===== src/rtl/pipe_pkg.sv =====
// Shared pipeline definitions: controller state encoding, NOP encoding and the
// load-use hazard predicate used by both the controller and the forwarding unit.
package pipe_pkg;

    typedef enum logic [1:0] {
        RUN      = 2'd0,
        MEM_WAIT = 2'd1,
        ERR      = 2'd2
    } ctrl_state_t;

    localparam logic [31:0] NOP_INSN = 32'h0000_0013;

    // x0 never carries a real dependency, so rd_ex == 0 can never cause a stall.
    function automatic logic load_use_hazard(
        input logic       is_load_ex,
        input logic       reg_write_ex,
        input logic [4:0] rd_ex,
        input logic [4:0] rs1_id,
        input logic [4:0] rs2_id,
        input logic       uses_rs1_id,
        input logic       uses_rs2_id
    );
        return is_load_ex && reg_write_ex && (rd_ex != 5'd0) &&
               ((uses_rs1_id && (rs1_id == rd_ex)) ||
                (uses_rs2_id && (rs2_id == rd_ex)));
    endfunction

endpackage


===== src/rtl/pipe_perf_ctr.sv =====
// Saturating 32-bit event counter with enable.
module pipe_perf_ctr (
    input  logic        clk,
    input  logic        rst,
    input  logic        en,
    output logic [31:0] count
);

    always_ff @(posedge clk or posedge rst) begin
        if (rst) begin
            count <= 32'd0;
        end else if (en && (count != 32'hFFFF_FFFF)) begin
            count <= count + 32'd1;
        end
    end

endmodule


===== src/rtl/pipeline_ctrl.sv =====
// Stall / freeze / bubble / flush sequencing for the 3-stage pipeline with a
// memory-wait watchdog. Performance counters are built only with PIPE_CTRL_PERF_EN.
module pipeline_ctrl
    import pipe_pkg::*;
#(
    parameter int MEM_TIMEOUT = 255,
    parameter int CNT_W       = 8
) (
    input  logic        clk,
    input  logic        rst,
    input  logic [4:0]  rs1_id,
    input  logic [4:0]  rs2_id,
    input  logic        uses_rs1_id,
    input  logic        uses_rs2_id,
    input  logic [4:0]  rd_ex,
    input  logic        reg_write_ex,
    input  logic        is_load_ex,
    input  logic        branch_taken_ex,
    input  logic        dmem_req_ex,
    input  logic        dmem_ack,
    output logic        stall_if,
    output logic        stall_id,
    output logic        freeze_ex,
    output logic        bubble_ex,
    output logic        flush_id,
    output logic [1:0]  ctrl_state,
    output logic        mem_err,
    output logic [31:0] perf_stall_cycles,
    output logic [31:0] perf_flush_count
);

    localparam logic [CNT_W:0] TIMEOUT_V = (CNT_W+1)'(MEM_TIMEOUT);

    ctrl_state_t      state_q, state_d;
    logic [CNT_W-1:0] wait_cnt;
    logic [CNT_W:0]   wait_inc;
    logic             lu, mp, timeout_hit, hold, live;

    assign lu  = load_use_hazard(is_load_ex, reg_write_ex, rd_ex, rs1_id, rs2_id,
                                 uses_rs1_id, uses_rs2_id);
    assign mp  = dmem_req_ex && !dmem_ack;
    assign wait_inc = {1'b0, wait_cnt} + {{CNT_W{1'b0}}, 1'b1};
    // wait_inc includes the current cycle, so ERR follows exactly MEM_TIMEOUT un-acked waits.
    assign timeout_hit = (MEM_TIMEOUT != 0) && (wait_inc == TIMEOUT_V);

    assign hold = ((state_q == RUN) && mp) || ((state_q == MEM_WAIT) && !dmem_ack) ||
                  (state_q == ERR);
    assign live = (state_q == RUN) || (state_q == MEM_WAIT);

    always_ff @(posedge clk or posedge rst) begin
        if (rst) begin
            state_q <= RUN;
        end else begin
            state_q <= state_d;
        end
    end

    always_comb begin
        state_d = state_q;
        case (state_q)
            RUN:      if (mp) state_d = MEM_WAIT;
            MEM_WAIT: begin
                if (dmem_ack)         state_d = RUN;
                else if (timeout_hit) state_d = ERR;
            end
            ERR:      state_d = ERR;
            default:  state_d = RUN;
        endcase
    end

    // Priority: freeze over flush over load-use stall; everything is quiet under reset.
    always_comb begin
        stall_if  = 1'b0;
        stall_id  = 1'b0;
        freeze_ex = 1'b0;
        bubble_ex = 1'b0;
        flush_id  = 1'b0;
        if (!rst) begin
            if (hold) begin
                stall_if  = 1'b1;
                stall_id  = 1'b1;
                freeze_ex = 1'b1;
            end else if (live && branch_taken_ex) begin
                flush_id  = 1'b1;
                bubble_ex = 1'b1;
            end else if (live && lu) begin
                stall_if  = 1'b1;
                stall_id  = 1'b1;
                bubble_ex = 1'b1;
            end
        end
    end

    always_ff @(posedge clk or posedge rst) begin
        if (rst) begin
            wait_cnt <= '0;
            mem_err  <= 1'b0;
        end else begin
            if ((state_q != MEM_WAIT) && (state_d == MEM_WAIT)) begin
                wait_cnt <= '0;
            end else if ((state_q == MEM_WAIT) && !dmem_ack && (wait_cnt != '1)) begin
                wait_cnt <= wait_inc[CNT_W-1:0];
            end
            if (state_d == ERR) begin
                mem_err <= 1'b1;
            end
        end
    end

    assign ctrl_state = state_q;

`ifdef PIPE_CTRL_PERF_EN
    pipe_perf_ctr u_stall_ctr (
        .clk   (clk),
        .rst   (rst),
        .en    (stall_if),
        .count (perf_stall_cycles)
    );

    pipe_perf_ctr u_flush_ctr (
        .clk   (clk),
        .rst   (rst),
        .en    (flush_id),
        .count (perf_flush_count)
    );
`else
    assign perf_stall_cycles = 32'd0;
    assign perf_flush_count  = 32'd0;
`endif

endmodule


===== config.mk =====
export PLATFORM = asap7
export DESIGN_NAME = pipeline_ctrl
export DESIGN_NICKNAME = d
export VERILOG_FILES = /design/src/rtl/pipe_pkg.sv /design/src/rtl/pipe_perf_ctr.sv /design/src/rtl/pipeline_ctrl.sv
export SDC_FILE = /design/constraint.sdc
export NUM_CORES = 1
export LEC_CHECK = 0
export BUFFER_PORTS_ARGS = -buffer_cell BUFx2_ASAP7_75t_R
export CAP_MARGIN = 15
export CORE_MARGIN = 1
export CORE_UTILIZATION = 46
export CORNER = WC
export CTS_CLUSTER_DIAMETER = 40
export DETAILED_ROUTE_END_ITERATION = 6
export PLACE_DENSITY = 0.87
export RECOVER_POWER = 50
export SLEW_MARGIN = 0
export SYNTH_ARGS = -nofsm -noshare
export SYNTH_HDL_FRONTEND = slang
export SYNTH_SLANG_ARGS = --single-unit

===== constraint.sdc =====
# times in ps, capacitances in fF
create_clock -name clk -period 820 [get_ports clk]
set_input_delay 82 -clock clk [delete_from_list [all_inputs] [get_ports clk]]
set_output_delay 82 -clock clk [all_outputs]
set_load 0.5 [all_outputs]

==> results of run 1 <==
==> area by class of cell <==
cell class,instances,area [um^2]
well taps,44,1.28
inverters,9,0.452
multi-input cells,65,7.19
clock buffers,4,0.292
flip-flops and latches,11,4.17
fillers,213,17.0
repair buffers,31,2.26
tie cells,75,3.28
==> worst max path at each step <==
stage                                  from  cells after the start         to  slack (ps)
floorplan                               rst                      5   stall_if         421
global placement                        rst                      6  bubble_ex         373
detailed placement                      rst                      6  bubble_ex         368
CTS                 ctrl_state[1]$_DFF_PP0_                      5  bubble_ex         347
global route        ctrl_state[1]$_DFF_PP0_                      5  bubble_ex         333
finish              ctrl_state[1]$_DFF_PP0_                      5  bubble_ex         348
==> kinds of logic after synthesis <==
| group | synth area share [%] |
|---|---|
| AO/OA/AOI/OAI | 12.6 |
| XOR/XNOR | 9.39 |
| other | 0.512 |
| AND/OR/NAND/NOR | 20.1 |
| buffers and inverters | 33.0 |
| flip-flops | 24.4 |
==> report_power, final <==
part           switching, mW  internal (mW)  total [mW]
clock                0.00393        0.00384     0.00777
combinational        0.00463        0.00516     0.00993
sequential           0.00193        0.00961      0.0116
total                 0.0105         0.0186      0.0293
==> metrics by stage <==
stage	instance area [um^2]	power, mW	setup slack (ps)	hold WS (ps)	utilization (%)
6_report	18.9	0.0293	348	58.2	52.7
5_1_grt	18.9	0.0307	333	65.7	52.7
4_1_cts	18.9	0.0290	347	62.9	52.7
3_5_place_dp	18.6	0.0215	368	91.3	51.9
3_3_place_gp	18.6	0.0214	373	89.5	51.9
2_1_floorplan	20.3	0.0232	421	86.5	-
==> cells in the mapped netlist <==
master	number	share of area [%]
AND2x2	3	1.5
TIELOx1	1	0.26
AO32x1	2	1.4
AND5x1	3	2.0
OR5x1	1	0.68
NOR2x1	3	1.5
BUFx6f	2	1.7
OR4x1	3	1.8
TIEHIx1	1	0.26
DFFASRHQNx1	11	24
XNOR2x2	10	9.4
INVx1	8	2.0
AND3x1	3	1.5
NAND2x1	5	2.6
OR3x1	5	2.6
BUFx2	67	29
OA211x2	3	2.0
INVx5	1	0.60
AOI21x1	3	2.0
OR4x2	1	0.68
AO21x1	6	3.1
OR5x2	1	0.77
NAND3x1	1	0.94
OAI21x1	6	4.1
AND4x1	4	2.4
OR2x2	2	1.0
==> worst max-delay path: cells and delay by family, from the launching register on <==
kind / cells / cell delay (ps)
flip-flops: 1 / 137
AO/OA/AOI/OAI: 2 / 100
buffers and inverters: 2 / 59
AND/OR/NAND/NOR: 1 / 35
==> state kept, by name, indices dropped and copies added (netlist names) <==
signal / count
mem_err: 1
wait_cnt: 8
ctrl_state: 2
==> metal layers <==
layer	part of all wire (%)	track usage (%)	up-vias	routed length, um
M1	-	-	457	-
M3	41	10.2	120	131
M4	15	4.49	57	48
M6	0	0	0	0
M5	13	4.33	0	42
M2	30	10.6	587	94
M7	0	0	-	0
==> out/qor.txt, run 1 <==
Most common cell after layout, fill and taps aside -> TIELOx1
Critical path class -> reg2out
Final wirelength -> 316 um
Slowest-stage cell, CP -> DFFASRHQNx1
Leak pwr -> 161 nW
Clk pin slew, worst setup/hold paths -> 31 ps
Reg-to-reg setup timing slack -> 415 ps
RSZ-0062 raised after global routing -> no
Cts hold-fix bufs -> 0
Postcts setup bufs -> 0
Grt total ovfl -> 0
Startpoint types -> flop
Clock buffer depth -> 2
Root Buffer -> BUFx2
WP data required -> 738 ps
Core area -> 35.9 um^2
CTS tree -> built
Max rail drop VDD -> 545 uV
Syn Inst Count -> 156
Slew headroom -> 47.6%
Fin. max-slew vios -> 0
Fin Setup TNS -> 0 ps
Pin count of the biggest net entering global routing -> 16
Starting DRT DRC Count -> 19
Syn. warnings -> 1
Synthesized area -> 17.1 um^2
GRT Overall Usage -> 5.92%
# nets final -> 220
Clock latency reported for the late side of the worst-skew pair -> 58 ps
Drt wl/cell -> 1.32 um
Post-synthesis sequential area ratio -> 24.4%
RR Endpoint -> wait_cnt[1]$_DFFE_PP0P_
Reg2reg path depth -> 4
# DRC -> 0
FF-to-FF Start -> wait_cnt[2]$_DFFE_PP0P_
Vias in the first global route -> 1255
Tightest Pin Transition -> 168 ps
Die Y -> 8.09 um
Vias per cell -> 5.11
IO Port Bufs -> 31
Share of cells above drive strength 1 -> 28.7%
Clock H-tree levels -> 1
Number of antenna diodes -> 0
Clk sinks -> 11
Setup Viol. Count Final -> 0
Dpl cells -> 235
Die X -> 8.09 um
Distinct cells, synth -> 26
Final ANT Viol Nets -> 0
Max incr delay on CP -> 137 ps
CP cell instances -> INVx5 > NAND2x1 > OA211x2 > AO21x1 > BUFx2
First-pass GRT wire length -> 499 um
CTS buffer count -> 3
Synth-to-layout area growth -> 10.8%
Pwr dens -> 1550 nW/um^2
Crit. End Element -> output port
Final-report hold violation count -> 0
Half-perimeter wire length after placement -> 287 um
Die area -> 65.5 um^2
Non-filler instance count after layout -> 239
Post_cts resized -> 0
Max Cap Viol -> 0
Worst EP arrival -> 391 ps
Final Cycle Share -> 57.6%
Initial Util -> 47.5%
Rows -> 22
Syn Area/Cell -> 0.109 um^2
Fin crit period -> 472 ps
Flops & latches, synth -> 11
Status -> finished clean
Worst Hold Class -> in2async
Critical path peak fanout -> 7
Clk_skew -> 3.82 ps
Drt first pass iters -> 3
GPL Wtd Cong -> 0.479
Highest clock rate -> 2.12 GHz
Most frequent cells in the layout -> TIELOx1 (64), BUFx2 (35), DFFASRHQNx1 (11), TIEHIx1 (11), XNOR2x2 (10)
Via count -> 1221
IO Pins -> 96
No activity file was read; power rests on OpenSTA's default activity.
==> inputs of run 2 (changes only) <==
- CORE_UTILIZATION: 46 -> 43
- PLACE_DENSITY: 0.87 -> 0.82
- clock period: 820 -> 470 ps (I/O delays scaled with it)
==> out/qor.txt, run 2 (same netlist as run 1, synthesis figures left out) <==
Clk pin slew, worst setup/hold paths -> 30 ps (about the same)
Number of antenna diodes -> 0 (unchanged)
Starting DRT DRC Count -> 20 (+1)
Fin crit period -> 436 ps
Initial Util -> 43.9% (-3.6 points)
Drt wl/cell -> 1.32 um (about the same)
M2 wire length -> 89 um (-5.3%)
Clk sinks -> 11 (unchanged)
# nets final -> 221 (+0.45%)
Synth-to-layout area growth -> 11.6%
Startpoint types -> flop
# DRC -> 0 (unchanged)
Critical path class -> reg2out
Total Power -> 51.2 uW (+75%)
Status -> finished clean
Pin count of the biggest net entering global routing -> 11 (-5)
Clock latency reported for the late side of the worst-skew pair -> 58 ps (about the same)
Vias in the first global route -> 1263 (+0.64%)
Max Cap Viol -> 0 (unchanged)
Sequential share of power -> 39.4% (about the same)
Rows -> 23 (+4.5%)
Max incr delay on CP -> 138 ps (about the same)
Clk_skew -> 3.72 ps (-0.105 ps)
WP data required -> 423 ps (-315 ps)
Cts hold-fix bufs -> 0 (unchanged)
Setup Viol. Count Final -> 0 (unchanged)
Share of cells above drive strength 1 -> 29.1% (+0.36 points)
Placed Area -> 18.8 um^2 (+0.70%)
CTS buffer count -> 3 (unchanged)
CP cell instances -> INVx5 > NAND2x1 > OA211x2 > AO21x1 > BUFx2
Sw Ratio -> 36.1% (+0.22 points)
Most common cell after layout, fill and taps aside -> TIELOx1
Fin Setup TNS -> 0 ps (unchanged)
Pwr dens -> 2680 nW/um^2 (+74%)
Crit. End Element -> output port
GPL Wtd Cong -> 0.480 (+0.27%)
Final-report hold violation count -> 0 (unchanged)
Half-perimeter wire length after placement -> 290 um (+1.0%)
Slowest-stage cell, CP -> DFFASRHQNx1
Reg2reg path depth -> 4 (unchanged)
Slew headroom -> 64.4% (+17 points)
Fin area -> 19.1 um^2 (+0.69%)
Die Y -> 8.30 um (+2.6%)
Top Layer Used -> M5
Total internal power -> 32.5 uW (+75%)
Leak pwr -> 162 nW (+0.58%)
RSZ-0062 raised after global routing -> no
Final wirelength -> 320 um (+1.3%)
Via count -> 1217 (-0.33%)
Clock H-tree levels -> 1 (unchanged)
Core area -> 38.9 um^2 (+8.3%)
Die area -> 68.9 um^2 (+5.2%)
GRT Overall Usage -> 5.60% (-0.32 points)
Final Util -> 49.0% (-3.7 points)
RR Endpoint -> wait_cnt[1]$_DFFE_PP0P_
Worst EP arrival -> 389 ps (about the same)
Clock buffer depth -> 2 (unchanged)
Max rail drop VDD -> 937 uV (+72%)
Reg-to-reg setup timing slack -> 72 ps (-343 ps)
Sw power -> 18.5 uW (+76%)
Worst Hold Class -> in2async
Grt total ovfl -> 0 (unchanged)
Drt first pass iters -> 2 (-1)
CTS tree -> built
Most frequent cells in the layout -> TIELOx1 (64), BUFx2 (36), DFFASRHQNx1 (11), TIEHIx1 (11), XNOR2x2 (10)
Dpl cells -> 238 (+1.3%)
Vias per cell -> 5.03 (-1.6%)
Max FFs per register -> 8 (unchanged)
Fillcell total -> 244 (+15%)
Final ANT Viol Nets -> 0 (unchanged)
Min Hold Slack -> 5.02 ps (-53.2 ps)
Fin. max-slew vios -> 0 (unchanged)
Setup WS post-layout -> 33.8 ps (-314 ps)
Postcts setup bufs -> 0 (unchanged)
Critical path peak fanout -> 7 (unchanged)
M3 WL -> 114 um (-13%)
Non-filler instance count after layout -> 242 (+1.3%)
Die X -> 8.30 um (+2.6%)
Final Cycle Share -> 92.8%
Root Buffer -> BUFx2
Pre-CTS setup slack -> 78.1 ps (-290 ps)
Post_cts resized -> 0 (unchanged)
Largest Register -> wait_cnt
FF-to-FF Start -> wait_cnt[2]$_DFFE_PP0P_
Highest clock rate -> 2.29 GHz
IO Pins -> 96 (unchanged)
First-pass GRT wire length -> 488 um (-2.2%)
Gate power share -> 34.0% (about the same)
Clock power share -> 26.6% (about the same)
Tightest Pin Transition -> 114 ps (-53.7 ps)
IO Port Bufs -> 31 (unchanged)
DR WL M4 -> 57 um (+19%)
[run 2: cell count changes in the layout (fill, tap and decap cells not counted), sizes merged]
cell  delta
BUF      +1
[run 2: layout make-up]
class                   count  area, um^2  share of cell area (%)
clock buffers               4       0.292                    1.53
inverters                   9       0.452                    2.37
multi-input cells          65        7.19                    37.7
flip-flops and latches     11        4.17                    21.9
well taps                  46        1.34                    7.04
tie cells                  75        3.28                    17.2
repair buffers             32        2.33                    12.2
[run 2: worst max path at each step]
stage	startpoint	to	slack, ps	cells after the start
2_1_floorplan	ctrl_state[1]$_DFF_PP0_	wait_cnt[6]$_DFFE_PP0P_	84	6
5_1_grt	ctrl_state[1]$_DFF_PP0_	bubble_ex	19	5
4_1_cts	ctrl_state[1]$_DFF_PP0_	bubble_ex	32	5
3_3_place_gp	wait_cnt[1]$_DFFE_PP0P_	wait_cnt[1]$_DFFE_PP0P_	82	4
6_report	ctrl_state[1]$_DFF_PP0_	bubble_ex	34	5
3_5_place_dp	wait_cnt[1]$_DFFE_PP0P_	wait_cnt[1]$_DFFE_PP0P_	78	4
[run 2: per-layer routing]
metal | vias to the layer above | global-route usage (%)
M1 | 459 | -
M2 | 572 | 9.36
M3 | 126 | 8.35
M4 | 60 | 4.33
M5 | 0 | 6.66
M6 | 0 | 0
M7 | - | 0
[run 2: worst max-delay path: cells and delay by family (launching register included)]
| kind | cells | cell delay [ps] |
|---|---|---|
| DFF | 1 | 138 |
| AOI/OAI and AO/OA | 2 | 99 |
| buffers and inverters | 2 | 59 |
| and+or+nand+nor | 1 | 34 |
[run 2: power groups by stage]
stage                     Clock [mW]  Sequential, mW  Combinational (mW)
after global routing          0.0148          0.0204              0.0188
after floorplan                    0          0.0201              0.0201
after CTS                     0.0139          0.0201              0.0171
final                         0.0136          0.0201              0.0174
after detailed placement           0          0.0205              0.0171
after global placement             0          0.0204              0.0170
==> inputs of run 3 (changes only) <==
- CELL_PAD_IN_SITES_DETAIL_PLACEMENT: default -> 0
- CELL_PAD_IN_SITES_GLOBAL_PLACEMENT: default -> 1
- CORE_UTILIZATION: 43 -> 30
- PLACE_DENSITY: 0.82 -> default
- PLACE_DENSITY_LB_ADDON: default -> 0.1
==> out/qor.txt, run 3 (same netlist as run 1, synthesis figures left out) <==
Share of cells above drive strength 1 -> 29.8% (+0.72 points)
Synth-to-layout area growth -> 14.6%
Max rail drop VDD -> 648 uV (-31%)
Most frequent cells in the layout -> TIELOx1 (64), BUFx2 (37), DFFASRHQNx1 (11), TIEHIx1 (11), XNOR2x2 (10)
Fin area -> 19.6 um^2 (+2.7%)
Drt wl/cell -> 1.48 um (+12%)
Reg area -> 4.17 um^2 (unchanged)
Gate power share -> 31.0% (-3.0 points)
Vias per cell -> 4.90 (-2.6%)
Fin crit period -> 442 ps (+5.66 ps)
IO Pins -> 96 (unchanged)
Starting DRT DRC Count -> 26 (+30%)
RSZ-0062 raised after global routing -> no
First-pass GRT wire length -> 565 um (+16%)
Grt total ovfl -> 0 (unchanged)
Fin Setup TNS -> 0 ps (unchanged)
# nets final -> 223 (+0.90%)
GRT Overall Usage -> 4.96% (-0.64 points)
Pin count of the biggest net entering global routing -> 11 (unchanged)
Slowest-stage cell, CP -> DFFASRHQNx1
Rows -> 27 (+17%)
CTS tree -> built
Root Buffer -> BUFx2
Placed Area -> 19.1 um^2 (+1.6%)
Fillcell total -> 315 (+29%)
Most common cell after layout, fill and taps aside -> TIELOx1
Final Cycle Share -> 94.0% (+1.2 points)
Slew headroom -> 63.1% (-1.3 points)
Final-report hold violation count -> 0 (unchanged)
Max incr delay on CP -> 140 ps (+3 ps)
Max Cap Viol -> 0 (unchanged)
Final wirelength -> 372 um (+16%)
Clock H-tree levels -> 1 (unchanged)
Critical path peak fanout -> 7 (unchanged)
M2 wire length -> 126 um (+42%)
Drt first pass iters -> 2 (unchanged)
IO Port Bufs -> 31 (unchanged)
WP data required -> 423 ps (about the same)
Clk pin slew, worst setup/hold paths -> 34 ps (+4 ps)
Half-perimeter wire length after placement -> 330 um (+14%)
Critical path class -> reg2out
DR WL M4 -> 55 um (-3.5%)
Sw power -> 19.3 uW (+4.8%)
Clock latency reported for the late side of the worst-skew pair -> 59 ps (about the same)
Worst Hold Class -> in2async
Leak pwr -> 168 nW (+3.6%)
Clock buffer depth -> 2 (unchanged)
Sw Ratio -> 33.6% (-2.4 points)
Largest Register -> wait_cnt
Sequential share of power -> 35.0% (-4.4 points)
Tightest Pin Transition -> 118 ps (+4.19 ps)
Post_cts resized -> 0 (unchanged)
Core area -> 54.7 um^2 (+41%)
Dpl cells -> 247 (+3.8%)
Total Power -> 57.5 uW (+12%)
Max FFs per register -> 8 (unchanged)
# DRC -> 0 (unchanged)
Non-filler instance count after layout -> 252 (+4.1%)
Crit path launch -> ctrl_state[1]$_DFF_PP0_
CP cell instances -> INVx5 > NAND2x1 > OA211x2 > AO21x1 > BUFx2
Status -> finished clean
Crit. End Element -> output port
FF-to-FF Start -> wait_cnt[2]$_DFFE_PP0P_
Highest clock rate -> 2.26 GHz (-1.3%)
Setup Viol. Count Final -> 0 (unchanged)
Clk sinks -> 11 (unchanged)
Vias in the first global route -> 1316 (+4.2%)
Die X -> 9.54 um (+15%)
Multi-input gate area -> 7.19 um^2 (unchanged)
Clk_skew -> 4.00 ps (+0.284 ps)
CTS buffer count -> 3 (unchanged)
Via count -> 1234 (+1.4%)
Pwr dens -> 2940 nW/um^2 (+9.4%)
Die Y -> 9.54 um (+15%)
Final ANT Viol Nets -> 0 (unchanged)
Fin. max-slew vios -> 0 (unchanged)
Initial Util -> 31.2% (-13 points)
Number of antenna diodes -> 0 (unchanged)
Total internal power -> 38.0 uW (+17%)
M3 WL -> 137 um (+20%)
Startpoint types -> flop
Clock power share -> 33.9% (+7.3 points)
Worst EP arrival -> 395 ps (+6 ps)
Die area -> 91.1 um^2 (+32%)
GPL Wtd Cong -> 0.552 (+15%)
[run 3: cell count changes in the layout (fill, tap and decap cells not counted)]
cell,delta
BUFx2,+1
BUFx10,+1
[run 3: through the flow]
stage	hold slack (ps)	utilization [%]	worst slack [ps]
6_report	22.0	35.8	28.1
5_1_grt	20.3	35.8	11.6
4_1_cts	22.6	35.8	23.1
3_5_place_dp	68.7	34.9	77.6
3_3_place_gp	67.6	34.9	83.0
2_1_floorplan	61.1	-	83.7
[run 3: cell type report]
class / instances / area share, %
clock buffer: 4 / 2.16
multi-input combinational: 65 / 36.7
sequential: 11 / 21.3
inverter: 9 / 2.31
timing repair buffer: 34 / 12.7
tie: 75 / 16.8
tap: 54 / 8.05
[run 3: what timing repair did]
| action | 4_1_cts | 5_1_grt |
|---|---|---|
| setup buffers | 0 | 0 |
| setup endpoints to repair | 0 | 0 |
| hold buffers | 1 | 0 |
| hold endpoints to repair | 3 | 0 |
[run 3: power groups by stage]
stage	clock (mW)	combinational (mW)	sequential [mW]
floorplan	0	0.0201	0.0201
global placement	0	0.0174	0.0204
detailed placement	0	0.0174	0.0206
CTS	0.0201	0.0175	0.0201
global route	0.0210	0.0193	0.0203
finish	0.0195	0.0178	0.0201
[run 3: worst max-delay path: cells and delay by family, from the launching register on]
kind,cells,cell delay (ps)
buffers and inverters,2,61
and+or+nand+nor,1,34
DFF,1,140
AOI/OAI and AO/OA,2,100
[run 3: path summary, 6_finish.rpt]
kind | end | slack (ps) | depth (start not counted)
worst max-delay path | bubble_ex | 28 | 5
worst min-delay path | wait_cnt[3]$_DFFE_PP0P_ | 22 | 3
worst max register to register | wait_cnt[1]$_DFFE_PP0P_ | 72 | 4
worst min register to register | wait_cnt[7]$_DFFE_PP0P_ | 92 | 1
max in group asynchronous | wait_cnt[2]$_DFFE_PP0P_ | 354 | 4
min in group clk | ctrl_state[0]$_DFF_PP0_ | 41 | 3
[run 3: per-layer routing]
| metal | share of wire, % | global-route usage, % | vias to the layer above |
|---|---|---|---|
| M7 | 0 | 0 | - |
| M6 | 0 | 0 | 0 |
| M5 | 14 | 4.61 | 0 |
| M4 | 15 | 3.12 | 46 |
| M3 | 37 | 7.97 | 118 |
| M2 | 34 | 9.27 | 607 |
| M1 | - | - | 463 |
